[src/rtl/sync_debounce.sv]
// Input conditioning: multi-flop synchroniser followed by a counter-based
// debounce FSM that yields a clean level, a stable flag and a glitch count.
module sync_debounce #(
   parameter int SYNC_STAGES     = 2,
   parameter int DEBOUNCE_CYCLES = 4,
   parameter bit INIT_LEVEL      = 1'b0
) (
   input  logic       clk,
   input  logic       rst,
   input  logic       in,
   input  logic       glitch_clr,
   output logic       out,
   output logic       stable,
   output logic [7:0] glitch_cnt
);

   localparam int CNT_W = ($clog2(DEBOUNCE_CYCLES) > 1) ? $clog2(DEBOUNCE_CYCLES) : 1;
   localparam logic [CNT_W-1:0] CNT_LAST = CNT_W'(DEBOUNCE_CYCLES - 1);

   typedef enum logic [1:0] {
      STABLE_LO = 2'b00,
      CHECK_HI  = 2'b01,
      STABLE_HI = 2'b11,
      CHECK_LO  = 2'b10
   } state_t;

   state_t                 state_q, state_d;
   logic [CNT_W-1:0]       cnt_q, cnt_d;
   logic                   out_d;
   logic                   glitch;
   logic [SYNC_STAGES-1:0] sync_q;
   logic                   s;

   // Synchroniser chain; only the last stage is ever observed.
   always_ff @(posedge clk or negedge rst) begin
      if (!rst) sync_q <= {SYNC_STAGES{INIT_LEVEL}};
      else      sync_q <= {sync_q[SYNC_STAGES-2:0], in};
   end

   assign s = sync_q[SYNC_STAGES-1];

   always_ff @(posedge clk or negedge rst) begin
      if (!rst) begin
         state_q <= INIT_LEVEL ? STABLE_HI : STABLE_LO;
         cnt_q   <= '0;
         out     <= INIT_LEVEL;
      end else begin
         state_q <= state_d;
         cnt_q   <= cnt_d;
         out     <= out_d;
      end
   end

   // A bounce in CHECK always falls back to the originating STABLE state.
   always_comb begin
      state_d = state_q;
      cnt_d   = cnt_q;
      out_d   = out;
      glitch  = 1'b0;
      case (state_q)
         STABLE_LO: begin
            if (s) begin
               state_d = CHECK_HI;
               cnt_d   = '0;
            end
         end
         CHECK_HI: begin
            if (!s) begin
               state_d = STABLE_LO;
               glitch  = 1'b1;
            end else if (cnt_q == CNT_LAST) begin
               state_d = STABLE_HI;
               out_d   = 1'b1;
            end else begin
               cnt_d = cnt_q + CNT_W'(1);
            end
         end
         STABLE_HI: begin
            if (!s) begin
               state_d = CHECK_LO;
               cnt_d   = '0;
            end
         end
         CHECK_LO: begin
            if (s) begin
               state_d = STABLE_HI;
               glitch  = 1'b1;
            end else if (cnt_q == CNT_LAST) begin
               state_d = STABLE_LO;
               out_d   = 1'b0;
            end else begin
               cnt_d = cnt_q + CNT_W'(1);
            end
         end
         default: begin
            state_d = STABLE_LO;
            cnt_d   = '0;
         end
      endcase
   end

   assign stable = (state_q == STABLE_LO) || (state_q == STABLE_HI);

   // Clear has priority over a coincident glitch; count saturates at 255.
   always_ff @(posedge clk or negedge rst) begin
      if (!rst)                             glitch_cnt <= '0;
      else if (glitch_clr)                  glitch_cnt <= '0;
      else if (glitch && glitch_cnt != '1)  glitch_cnt <= glitch_cnt + 8'd1;
   end

endmodule

[config.mk]
export PLATFORM = asap7
export DESIGN_NAME = sync_debounce
export DESIGN_NICKNAME = d
export VERILOG_FILES = /design/src/rtl/sync_debounce.sv
export SDC_FILE = /design/constraint.sdc
export NUM_CORES = 1
export LEC_CHECK = 0
export BUFFER_PORTS_ARGS = -buffer_cell BUFx4_ASAP7_75t_R
export CAP_MARGIN = 20
export CORE_UTILIZATION = 45
export CORNER = BC
export CTS_CLUSTER_SIZE = 16
export DETAILED_ROUTE_END_ITERATION = 16
export PLACE_DENSITY = 0.8
export REMOVE_ABC_BUFFERS = 1
export SLEW_MARGIN = 20
export SYNTH_ARGS = -nofsm -noshare
export SYNTH_HDL_FRONTEND = slang
export SYNTH_SLANG_ARGS = --single-unit
[constraint.sdc]
# times in ps, capacitances in fF
create_clock -name clk -period 188 [get_ports clk]
set_input_delay 9.4 -clock clk [delete_from_list [all_inputs] [get_ports clk]]
set_output_delay 9.4 -clock clk [all_outputs]
set_load 2 [all_outputs]
# Yosys cells after proc, flatten, opt, wreduce, memory -nomap -nowiden
# Index checks and enable logic that the tools add are counted.
[classes]
mux = 23
addsub = 2
n_reduce_logical = 8
eq_ne = 13
[op_table]
columns = ["operator", "count"]
rows = [
  ["2-bit two-way mux", 11],
  ["8-bit two-way mux", 2],
  ["2-bit case mux with 4 select lines", 2],
  ["2-bit != test (second input constant)", 6],
  ["8-bit by 1-bit adder with 8-bit output (second input constant)", 1],
  ["8-bit != test (second input constant)", 1],
  ["4-bit AND reduction", 2],
  ["2-bit == test (second input constant)", 3],
  ["1-bit two-way mux", 6],
  ["3-bit != test (second input constant)", 2],
  ["5-bit AND reduction", 1],
  ["1-bit case mux with 2 select lines", 2],
  ["2-bit nonzero test", 2],
  ["2-bit by 1-bit adder with 2-bit output (second input constant)", 1],
  ["2-bit by 1-bit == test with 1-bit output (second input constant)", 1],
  ["2-bit logical NOT", 1],
  ["1-bit logical AND", 1],
  ["1-bit logical OR", 1],
]
[totals]
out_inout_bits = 10
ff_bits = 15
wordCells = 51
inputBits = 4

# Logic depth before layout (Yosys ltp)
# Gate-level depths: netlist of the first run.
[logic_depth]
ltp_word = 5
depth_mapped = 6
depth_no_buf = 5

# Worst setup path before layout of the first run
# No wires, ideal clock.
[synth_timing]
path_type = "register -> register"
start = "reg glitch_cnt[0]"
end = "reg glitch_cnt[2]"
slack_ps = -6.7
stages_incl_launch_ff = 6
arrival_ps = 180.2
n_path_buf = 0
synth_period_minus_slack_ps = 194.7
setup_time_ps = 14.6
path_cell_list = "DFFASRHQNx1 OR4x1 OR5x1 OA211x2 XNOR2x1 AND2x4"
[synth_between]
elab_chain_len = 3
elab_cells_between_ends = 6
classes_between = "1 x add/sub; 1 x eq/ne; 2 x mux; 2 x reduce/logical"
[synth_rtl]
columns = ["element", "line", "text"]
rows = [
  ["from (decl)", "14", "output logic [7:0] glitch_cnt"],
  ["from (signal assigned)", "108", "else if (glitch && glitch_cnt != '1) glitch_cnt <= glitch_cnt + 8'd1;"],
  ["8-bit by 1-bit adder with 8-bit output / 8-bit != test (equally long branches)", "108", ""],
  ["8-bit two-way mux / 1-bit logical AND (equally long branches)", "108", ""],
  ["8-bit two-way mux / 2-bit nonzero test (equally long branches)", "-", ""],
]
# Parallel ways exist; a longest one is shown, timed or not. The select of a mux whose other input is x is not followed.
# A chain may end at the register's enable or synchronous reset.

# Worst setup path in the final report of the first run
[layout_timing]
start = "reg glitch_cnt[3]"
end = "reg glitch_cnt[6]"
# The elaborated chain is that of the path after synthesis.

==> key figures, run 1 <==
Clocking
  • Post-CTS sizing: 0
  • Reg clk slew, reported paths: 21 ps
  • Num Clock Sinks: 15
  • Clk buf depth: 2
  • Clock latency on the worst-skew pair: 32 ps
  • Root buf cell: BUFx2
  • # H-tree levels: 1
  • CTS buffer count: 3
  • TritonCTS clock tree: built

STA
  • Worst slew pin tran: 48.7 ps
  • Final Max Tran Viols: 0
  • Setup repair after global routing missed its margin: no
  • Max-slew headroom: 84.8%
  • Fmax achieved: 5480 MHz
  • Final Cycle Share: 97.1%
  • Setup tns final: 0 ps
  • Worst hold margin: 2.94 ps
  • Post-layout minimum cycle time: 183 ps
  • Hold Vio Cnt, Final: 0
  • Setup Viol. Count Final: 0
  • Max Clock Skew: 1.96 ps

Worst setup path
  • Crit Path Class: reg -> reg
  • CP Capture Type: flop
  • R2r endpoint: glitch_cnt[6]
  • Worst-case reg-to-reg path depth: 6
  • Crit path DAT: 214 ps
  • Critical Path RT: 219 ps
  • Max FO, Critical Path: 4
  • Crit start category: flop
  • RR Startpoint: glitch_cnt[3]
  • R2R setup slack: 5 ps

Layout
  • Area delta synth->final: 40.6%
  • Layout Utilization: 67.1%
  • Nets: 134
  • Antenna cell count: 0
  • Share of layout cells above drive strength 1: 37.2%

Global routing
  • Gr usage total: 6.12%
  • Largest net degree at the start of global routing: 16
  • Total gr overflow: 0
  • Global-route wire length before repair: 393 um
  • Number of global-route vias before repair: 865

Logic synthesis
  • Top cell type's share of synthesized area: 48.3%
  • Synth Register Bits: 15
  • Mapped Area: 11.8 um2
  • Sequential-to-total area share from yosys stat: 48.3%
  • Primary FF master, synth: DFFASRHQNx1
  • Avg Inst Size Synth: 0.143 um2
  • Cells after synthesis: 82
  • Commonest cells in the netlist: DFFASRHQNx1 (15), INVx1 (15), AND3x1 (6)
  • Dominant cell type by area after synthesis: DFFASRHQNx1
  • Async SR Flop Fraction: 100%
  • Netlist cell types: 25
  • Synth area leaders: DFFASRHQNx1 (48%), INVx1 (5.6%), AOI21x1 (5.0%)
  • Synth warnings: 1

Drt
  • DRT iter0 DRCs: 40
  • Detailed-route via count: 900
  • M4 Wirelength: 16 um
  • Drt total wl: 226 um
  • Drt pass-1 iters: 3
  • DRC viols: 0
  • Remaining antenna violation count: 0
  • Vias per cell: 5.45
  • Wire per inst: 1.37 um
  • DRT M2 WL: 77 um
  • M3 wire len: 125 um

Power and ir drop
  • P_int: 0.233 mW
  • Leak Pwr: 9.15 nW
  • Combinational power share: 35.2%
  • Cell Pwr Density: 21100 nW/um2
  • Net Sw Frac: 33.2%
  • Register share of total power: 36.6%
  • Clock power share: 28.2%
  • Sw Pwr: 0.116 mW
  • Peak supply drop: 0.0103 V

Placed design
  • RD Place Congestion: 0.493
  • Input/output buffers: 13
  • Dpl hpwl: 163 um

Floorplanning
  • Ports: 14
  • Die width: 7.11 um
  • Starting density of the core: 47.7%
  • Site Rows: 18
  • Die Ht: 7.11 um
  • Area of the core: 24.7 um2
  • Die area: 50.6 um2

Job
  • Max_cap viols: 0

Worst hold path
  • Hold path cells: 3
  • Hold Crit Start: in
  • Hold EP: sync_q[0]
  • Worst hold path class: in -> reg

Outcome
  • Status: complete, no violations
-- flip-flops by register name, indices dropped and copies added, names as in the netlist --
| signal | cells |
|---|---|
| state_q | 2 |
| sync_q | 2 |
| cnt_q | 2 |
| glitch_cnt | 8 |
| out | 1 |
-- critical path, cell delays in order, from the launching register on --
cell and delay (ps):
DFFASRHQNx1 46, OR4x1 32, BUFx3 15, BUFx3 14, OR3x4 34, OR4x1 26
AND3x1 13
-- worst max path at each step --
stage	from	end	slack, ps	cells past startpoint
after floorplan	glitch_cnt[0]	glitch_cnt[2]	-7	5
after detailed placement	glitch_cnt[3]	glitch_cnt[2]	5	5
after global placement	glitch_cnt[3]	glitch_cnt[2]	9	5
after global routing	glitch_cnt[0]	glitch_cnt[6]	2	6
after CTS	glitch_cnt[1]	glitch_cnt[2]	2	5
final	glitch_cnt[3]	glitch_cnt[6]	5	6
-- placed cells by master (no fill, tap or decap), drive strengths merged --
cell type	Yosys	routed
AND2	3	3
AND3	6	6
AND4	1	1
AO21	4	4
AOI21	5	5
AOI211	1	1
BUF	3	36
DFFASRHQN	15	15
INV	16	16
NAND2	1	1
NOR2	4	4
NOR3	1	1
OA21	2	2
OA211	2	2
OAI21	3	3
OR3	6	6
OR4	2	2
OR5	2	2
TIEHI	1	15
XNOR2	3	3
XOR2	1	1
-- metal layers --
metal  vias up  GRT usage (%)  part of all wire [%]
M1         347              -                     -
M2         496           13.0                    34
M3          44           12.7                    55
M4          13           1.92                   7.1
M5           0           2.13                   3.1
M6           0              0                     0
M7           -              0                     0
-- power by group through the flow --
| stage | sequential [mW] | clock [mW] | combinational (mW) |
|---|---|---|---|
| CTS | 0.128 | 0.0985 | 0.122 |
| finish | 0.128 | 0.0983 | 0.123 |
| floorplan | 0.135 | 0 | 0.0763 |
| detailed placement | 0.131 | 0 | 0.119 |
| global route | 0.129 | 0.102 | 0.128 |
| global placement | 0.130 | 0 | 0.117 |
-- cells by family after synthesis --
kind of cell,after synthesis,synth area share (%)
simple gates,26,21.7
other cells,1,0.372
compound gates,17,16.1
buf+inv,19,7.93
xor+xnor,4,5.58
flops,15,48.3
-- through the flow --
step / setup WS [ps] / power (mW) / instances / cell area, um2
after global routing: 1.84 / 0.360 / 165 / 16.5
after CTS: 1.77 / 0.349 / 164 / 16.5
final: 5.46 / 0.349 / 165 / 16.5
after floorplan: -6.72 / 0.211 / 93 / 12.2
after detailed placement: 4.62 / 0.250 / 153 / 15.5
after global placement: 9.43 / 0.247 / 153 / 15.5
-- layout make-up --
class                           instances  area [um2]
Fill cell                             129        8.12
Sequential cell                        15        5.69
Multi-Input combinational cell         47        5.10
Timing Repair Buffer                   32        2.89
Tap cell                               36        1.05
Inverter                               16       0.714
Tie cell                               15       0.656
Clock buffer                            4       0.452
-- what timing repair did --
item	CTS	global route
hold buffers	7	0
endpoints found under the hold margin	19	0
endpoints found under the setup margin	0	2
setup buffers	0	1
Power figures use the tool's default switching activity.
==> inputs of run 2 (changes only) <==
--- a/config.mk
+++ b/config.mk
@@ -12,6 +12,7 @@
 export CTS_CLUSTER_SIZE = 16
 export DETAILED_ROUTE_END_ITERATION = 16
 export PLACE_DENSITY = 0.8
+export RECOVER_POWER = 50
 export REMOVE_ABC_BUFFERS = 1
 export SLEW_MARGIN = 20
 export SYNTH_ARGS = -nofsm -noshare
==> key figures, run 2 (synthesis results as in run 1) <==
Worst setup path
  • Crit path to: glitch_cnt[6]
  • Worst-case reg-to-reg path depth: 6
  • CP max-delay cell: DFFASRHQNx1
  • CP cell instances: OR4x1 > BUFx3 > BUFx3 > OR3x4 > OR4x1 > AND3x1
  • Critical path's largest stage delay: 46 ps
  • R2r endpoint: glitch_cnt[6]
  • CP Capture Type: flop
  • Crit path max-delay family: simple AND/OR/NAND/NOR gates
  • R2R setup slack: 5 ps
  • RR Startpoint: glitch_cnt[3]
  • Worst Path Buf+Inv: 2
  • Max FO, Critical Path: 4
  • Beginning of the critical path: glitch_cnt[3]
  • Crit start category: flop
  • Crit Path Class: reg -> reg
  • Critical Path RT: 219 ps
  • WP depth: 6
  • Crit path DAT: 214 ps

STA
  • Final Max Tran Viols: 0
  • Max-slew headroom: 84.8%
  • Max Clock Skew: 1.96 ps
  • Final Cycle Share: 97.1%
  • Worst slew pin tran: 48.7 ps
  • Worst hold margin: 2.94 ps
  • Post-layout minimum cycle time: 183 ps
  • Setup Viol. Count Final: 0
  • Setup tns final: 0 ps
  • Hold Vio Cnt, Final: 0
  • Setup repair after global routing missed its margin: no
  • Fmax achieved: 5480 MHz

Layout
  • Layout Utilization: 67.0%
  • Area delta synth->final: 40.5%
  • Largest Register: glitch_cnt
  • Most frequent cells in the layout: INVx1 (15), DFFASRHQNx1 (15), TIEHIx1 (15)
  • Largest register FFs: 8
  • Fill cell count: 130
  • Share of layout cells above drive strength 1: 37.2%
  • Antenna cell count: 0
  • Nets: 134

Floorplanning
  • Starting density of the core: 47.7%
  • Die width: 7.11 um
  • Die Ht: 7.11 um
  • Site Rows: 18
  • Area of the core: 24.7 um2
  • Die area: 50.6 um2
  • Ports: 14

Clocking
  • CTS buffer count: 3
  • Post-CTS sizing: 0
  • Reg clk slew, reported paths: 21 ps
  • Root buf cell: BUFx2
  • TritonCTS clock tree: built
  • Clock latency on the worst-skew pair: 32 ps
  • Num Clock Sinks: 15
  • Clk buf depth: 2
  • # H-tree levels: 1

Drt
  • M3 wire len: 125 um
  • DRT M2 WL: 77 um
  • M4 Wirelength: 16 um
  • Drt pass-1 iters: 3
  • Wire per inst: 1.37 um
  • Remaining antenna violation count: 0
  • Vias per cell: 5.47
  • DRT iter0 DRCs: 50
  • Drt total wl: 226 um
  • DRC viols: 0
  • Detailed-route via count: 902

Power and ir drop
  • Leak Pwr: 9.13 nW
  • Peak supply drop: 0.0103 V
  • Cell Pwr Density: 21100 nW/um2
  • Power Total: 0.349 mW

Outcome
  • Status: complete, no violations

Global routing
  • Total gr overflow: 0
  • Gr usage total: 6.12%
  • Largest net degree at the start of global routing: 16
  • Global-route wire length before repair: 393 um
  • Number of global-route vias before repair: 865

Placed design
  • Input/output buffers: 13
  • RD Place Congestion: 0.493
  • Dpl hpwl: 163 um

Worst hold path
  • Worst hold path class: in -> reg

Job
  • Max_cap viols: 0
[run 2: worst register-to-register path, delay by kind of cell, from the launching register on]
family,cells,stage delay (ps)
and+or+nand+nor,4,106
DFF,1,46
buffers and inverters,2,30
[run 2: what timing repair did]
item,in CTS,in global routing
setup buffers,0,1
hold buffers,7,0
endpoints found under the setup margin,0,2
hold endpoints to repair,19,0
[run 2: area by class of cell]
| type | count | area, um2 | area share, % |
|---|---|---|---|
| clock buffer | 4 | 0.452 | 2.73 |
| tie | 15 | 0.656 | 3.97 |
| timing repair buffer | 32 | 2.87 | 17.4 |
| sequential | 15 | 5.69 | 34.4 |
| inverter | 16 | 0.714 | 4.32 |
| multi-input combinational | 47 | 5.10 | 30.9 |
| tap | 36 | 1.05 | 6.35 |
[run 2: worst min-delay path by stage]
stage                     startpoint        end  slack (ps)  cells past startpoint
after floorplan                  rst   cnt_q[0]          -8                      0
final                             in  sync_q[0]           3                      3
after global routing              in  sync_q[0]           1                      3
after global placement            in  sync_q[0]          16                      1
after detailed placement          in  sync_q[0]          16                      1
after CTS                         in  sync_q[0]           2                      3
[run 2: power breakdown]
group	internal, mW	switching (mW)	total (mW)
Combinational	0.0655	0.0572	0.123
Sequential	0.110	0.0178	0.128
Clock	0.0574	0.0410	0.0983
[run 2: layer usage]
layer / global-route usage, % / vias up / share of wire, %
M4: 1.92 / 13 / 7.1
M1: - / 347 / -
M6: 0 / 0 / 0
M7: 0 / - / 0
M2: 13.0 / 498 / 34
M5: 2.13 / 0 / 3.1
M3: 12.7 / 44 / 55
[run 2: metrics by stage]
stage	worst slack (ps)	instance area, um2	instances
detailed placement	4.62	15.5	153
finish	5.46	16.5	165
floorplan	-6.72	12.2	93
CTS	1.77	16.5	164
global placement	9.43	15.5	153
global route	1.84	16.5	165
==> inputs of run 3 (changes only) <==
--- a/config.mk
+++ b/config.mk
@@ -5,13 +5,14 @@
 export SDC_FILE = /design/constraint.sdc
 export NUM_CORES = 1
 export LEC_CHECK = 0
+export ABC_CLOCK_PERIOD_IN_PS = 220
 export BUFFER_PORTS_ARGS = -buffer_cell BUFx4_ASAP7_75t_R
 export CAP_MARGIN = 20
 export CORE_UTILIZATION = 45
 export CORNER = BC
 export CTS_CLUSTER_SIZE = 16
 export DETAILED_ROUTE_END_ITERATION = 16
-export PLACE_DENSITY = 0.8
+export PLACE_DENSITY = 0.78
 export RECOVER_POWER = 50
 export REMOVE_ABC_BUFFERS = 1
 export SLEW_MARGIN = 20
==> constraint.sdc (replaced) <==
# times in ps, capacitances in fF
create_clock -name clk -period 220 [get_ports clk]
set_input_delay 11 -clock clk [delete_from_list [all_inputs] [get_ports clk]]
set_output_delay 11 -clock clk [all_outputs]
set_load 2 [all_outputs]
==> key figures, run 3 (synthesis results as in run 1) <==
Worst setup path
  • CP max-delay cell: DFFASRHQNx1
  • RR Startpoint: glitch_cnt[0]
  • Crit path max-delay family: simple AND/OR/NAND/NOR gates
  • Critical path's largest stage delay: 54 ps
  • Worst-case reg-to-reg path depth: 5
  • CP cell instances: OR4x1 > OR5x1 > OA211x2 > XNOR2x1 > AND2x4
  • Max FO, Critical Path: 4
  • CP Capture Type: flop
  • Crit start category: flop
  • Crit path DAT: 217 ps
  • Critical Path RT: 242 ps
  • R2r endpoint: glitch_cnt[2]
  • Worst Path Buf+Inv: 0
  • Crit Path Class: reg -> reg
  • R2R setup slack: 25 ps

Placed design
  • RD Place Congestion: 0.477
  • Input/output buffers: 13
  • Dpl hpwl: 150 um

Clocking
  • Hold_buf cts: 5
  • Post-CTS sizing: 0
  • TritonCTS clock tree: built
  • # H-tree levels: 1
  • Reg clk slew, reported paths: 21 ps
  • # Post-CTS Setup Buffers: 0
  • Root buf cell: BUFx2
  • Num Clock Sinks: 15
  • Clock latency on the worst-skew pair: 32 ps
  • CTS buffer count: 3
  • Clk buf depth: 2

Floorplanning
  • Site Rows: 18
  • Area of the core: 24.7 um2
  • Starting density of the core: 47.7%
  • Die Ht: 7.11 um
  • Die width: 7.11 um
  • Ports: 14
  • Die area: 50.6 um2

STA
  • Hold Vio Cnt, Final: 0
  • Max Clock Skew: 2.87 ps
  • Worst slew pin tran: 46.9 ps
  • Final Max Tran Viols: 0
  • Setup repair after global routing missed its margin: no
  • Setup tns final: 0 ps
  • Max-slew headroom: 85.3%
  • Final Cycle Share: 88.6%
  • Post-layout minimum cycle time: 195 ps
  • Fmax achieved: 5130 MHz
  • Worst hold margin: 1.13 ps
  • Setup Viol. Count Final: 0

Worst hold path
  • Hold Crit Start: glitch_clr
  • Worst hold path class: in -> reg
  • Hold EP: glitch_cnt[7]
  • Hold path cells: 3

Power and ir drop
  • Cell Pwr Density: 17100 nW/um2
  • Peak supply drop: 0.00906 V
  • Leak Pwr: 7.65 nW

Drt
  • DRT iter0 DRCs: 21
  • Drt pass-1 iters: 3
  • Wire per inst: 1.22 um
  • Drt total wl: 187 um
  • Detailed-route via count: 807
  • DRC viols: 0
  • Remaining antenna violation count: 0
  • Vias per cell: 5.27

Layout
  • Largest register FFs: 8
  • Largest Register: glitch_cnt
  • Share of layout cells above drive strength 1: 29.9%
  • Leading cell type in the layout, fill and taps excluded: INVx1
  • Area delta synth->final: 30.5%
  • Most frequent cells in the layout: INVx1 (16), DFFASRHQNx1 (15), TIEHIx1 (15)
  • Antenna cell count: 0
  • Nets: 122

Global routing
  • Largest net degree at the start of global routing: 16
  • Total gr overflow: 0
  • M4 GRT Util: 1.67%
  • Global-route wire length before repair: 327 um
  • M3 usage: 10.4%
  • M2 Track Usage GR: 10.2%
  • Gr usage total: 5.20%
  • GR peak layer: M3
  • Number of global-route vias before repair: 775

Job
  • Max_cap viols: 0

Outcome
  • Status: complete, no violations
-- run 3: cell count changes in the layout (fill, tap and decap cells not counted), sizes merged --
| cell | change |
|---|---|
| BUF | -12 |
-- run 3: cell type report --
class | instances | area (um2)
fill | 151 | 9.32
sequential | 15 | 5.69
multi-input combinational | 47 | 5.10
timing repair buffer | 20 | 1.87
tap | 36 | 1.05
inverter | 16 | 0.700
tie | 15 | 0.656
clock buffer | 4 | 0.292
-- run 3: through the flow --
step / setup slack, ps / utilization, % / cells / power [mW] / instance area [um2]
6_report: 25.0 / 62.2 / 153 / 0.262 / 15.4
5_1_grt: 21.4 / 62.2 / 153 / 0.271 / 15.4
4_1_cts: 25.3 / 62.3 / 153 / 0.263 / 15.4
3_5_place_dp: 28.5 / 59.6 / 144 / 0.205 / 14.7
3_3_place_gp: 30.9 / 59.6 / 144 / 0.204 / 14.7
2_1_floorplan: 25.3 / - / 93 / 0.180 / 12.2
-- run 3: worst register-to-register path, stage by stage (launching register included) --
cell         delay [ps]
DFFASRHQNx1          54
OR4x1                32
OR5x1                36
OA211x2              34
XNOR2x1              13
AND2x4               16
-- run 3: per-layer routing --
layer,vias up,wire (um)
M1,324,-
M4,14,14
M7,-,0
M6,0,0
M5,0,10
M3,42,97
M2,427,65
-- run 3: worst max-delay path by stage --
stage                     cells past startpoint       endpoint          start
after floorplan                               5  glitch_cnt[2]  glitch_cnt[0]
after global placement                        5  glitch_cnt[2]  glitch_cnt[0]
after detailed placement                      5  glitch_cnt[2]  glitch_cnt[0]
after CTS                                     5  glitch_cnt[2]  glitch_cnt[0]
after global routing                          5  glitch_cnt[2]  glitch_cnt[0]
final                                         5  glitch_cnt[2]  glitch_cnt[0]
-- run 3: power breakdown --
part / total (mW) / internal, mW / switching, mW
combinational: 0.0937 / 0.0494 / 0.0443
sequential: 0.111 / 0.0941 / 0.0168
clock: 0.0573 / 0.0243 / 0.0330
total: 0.262 / 0.168 / 0.0941
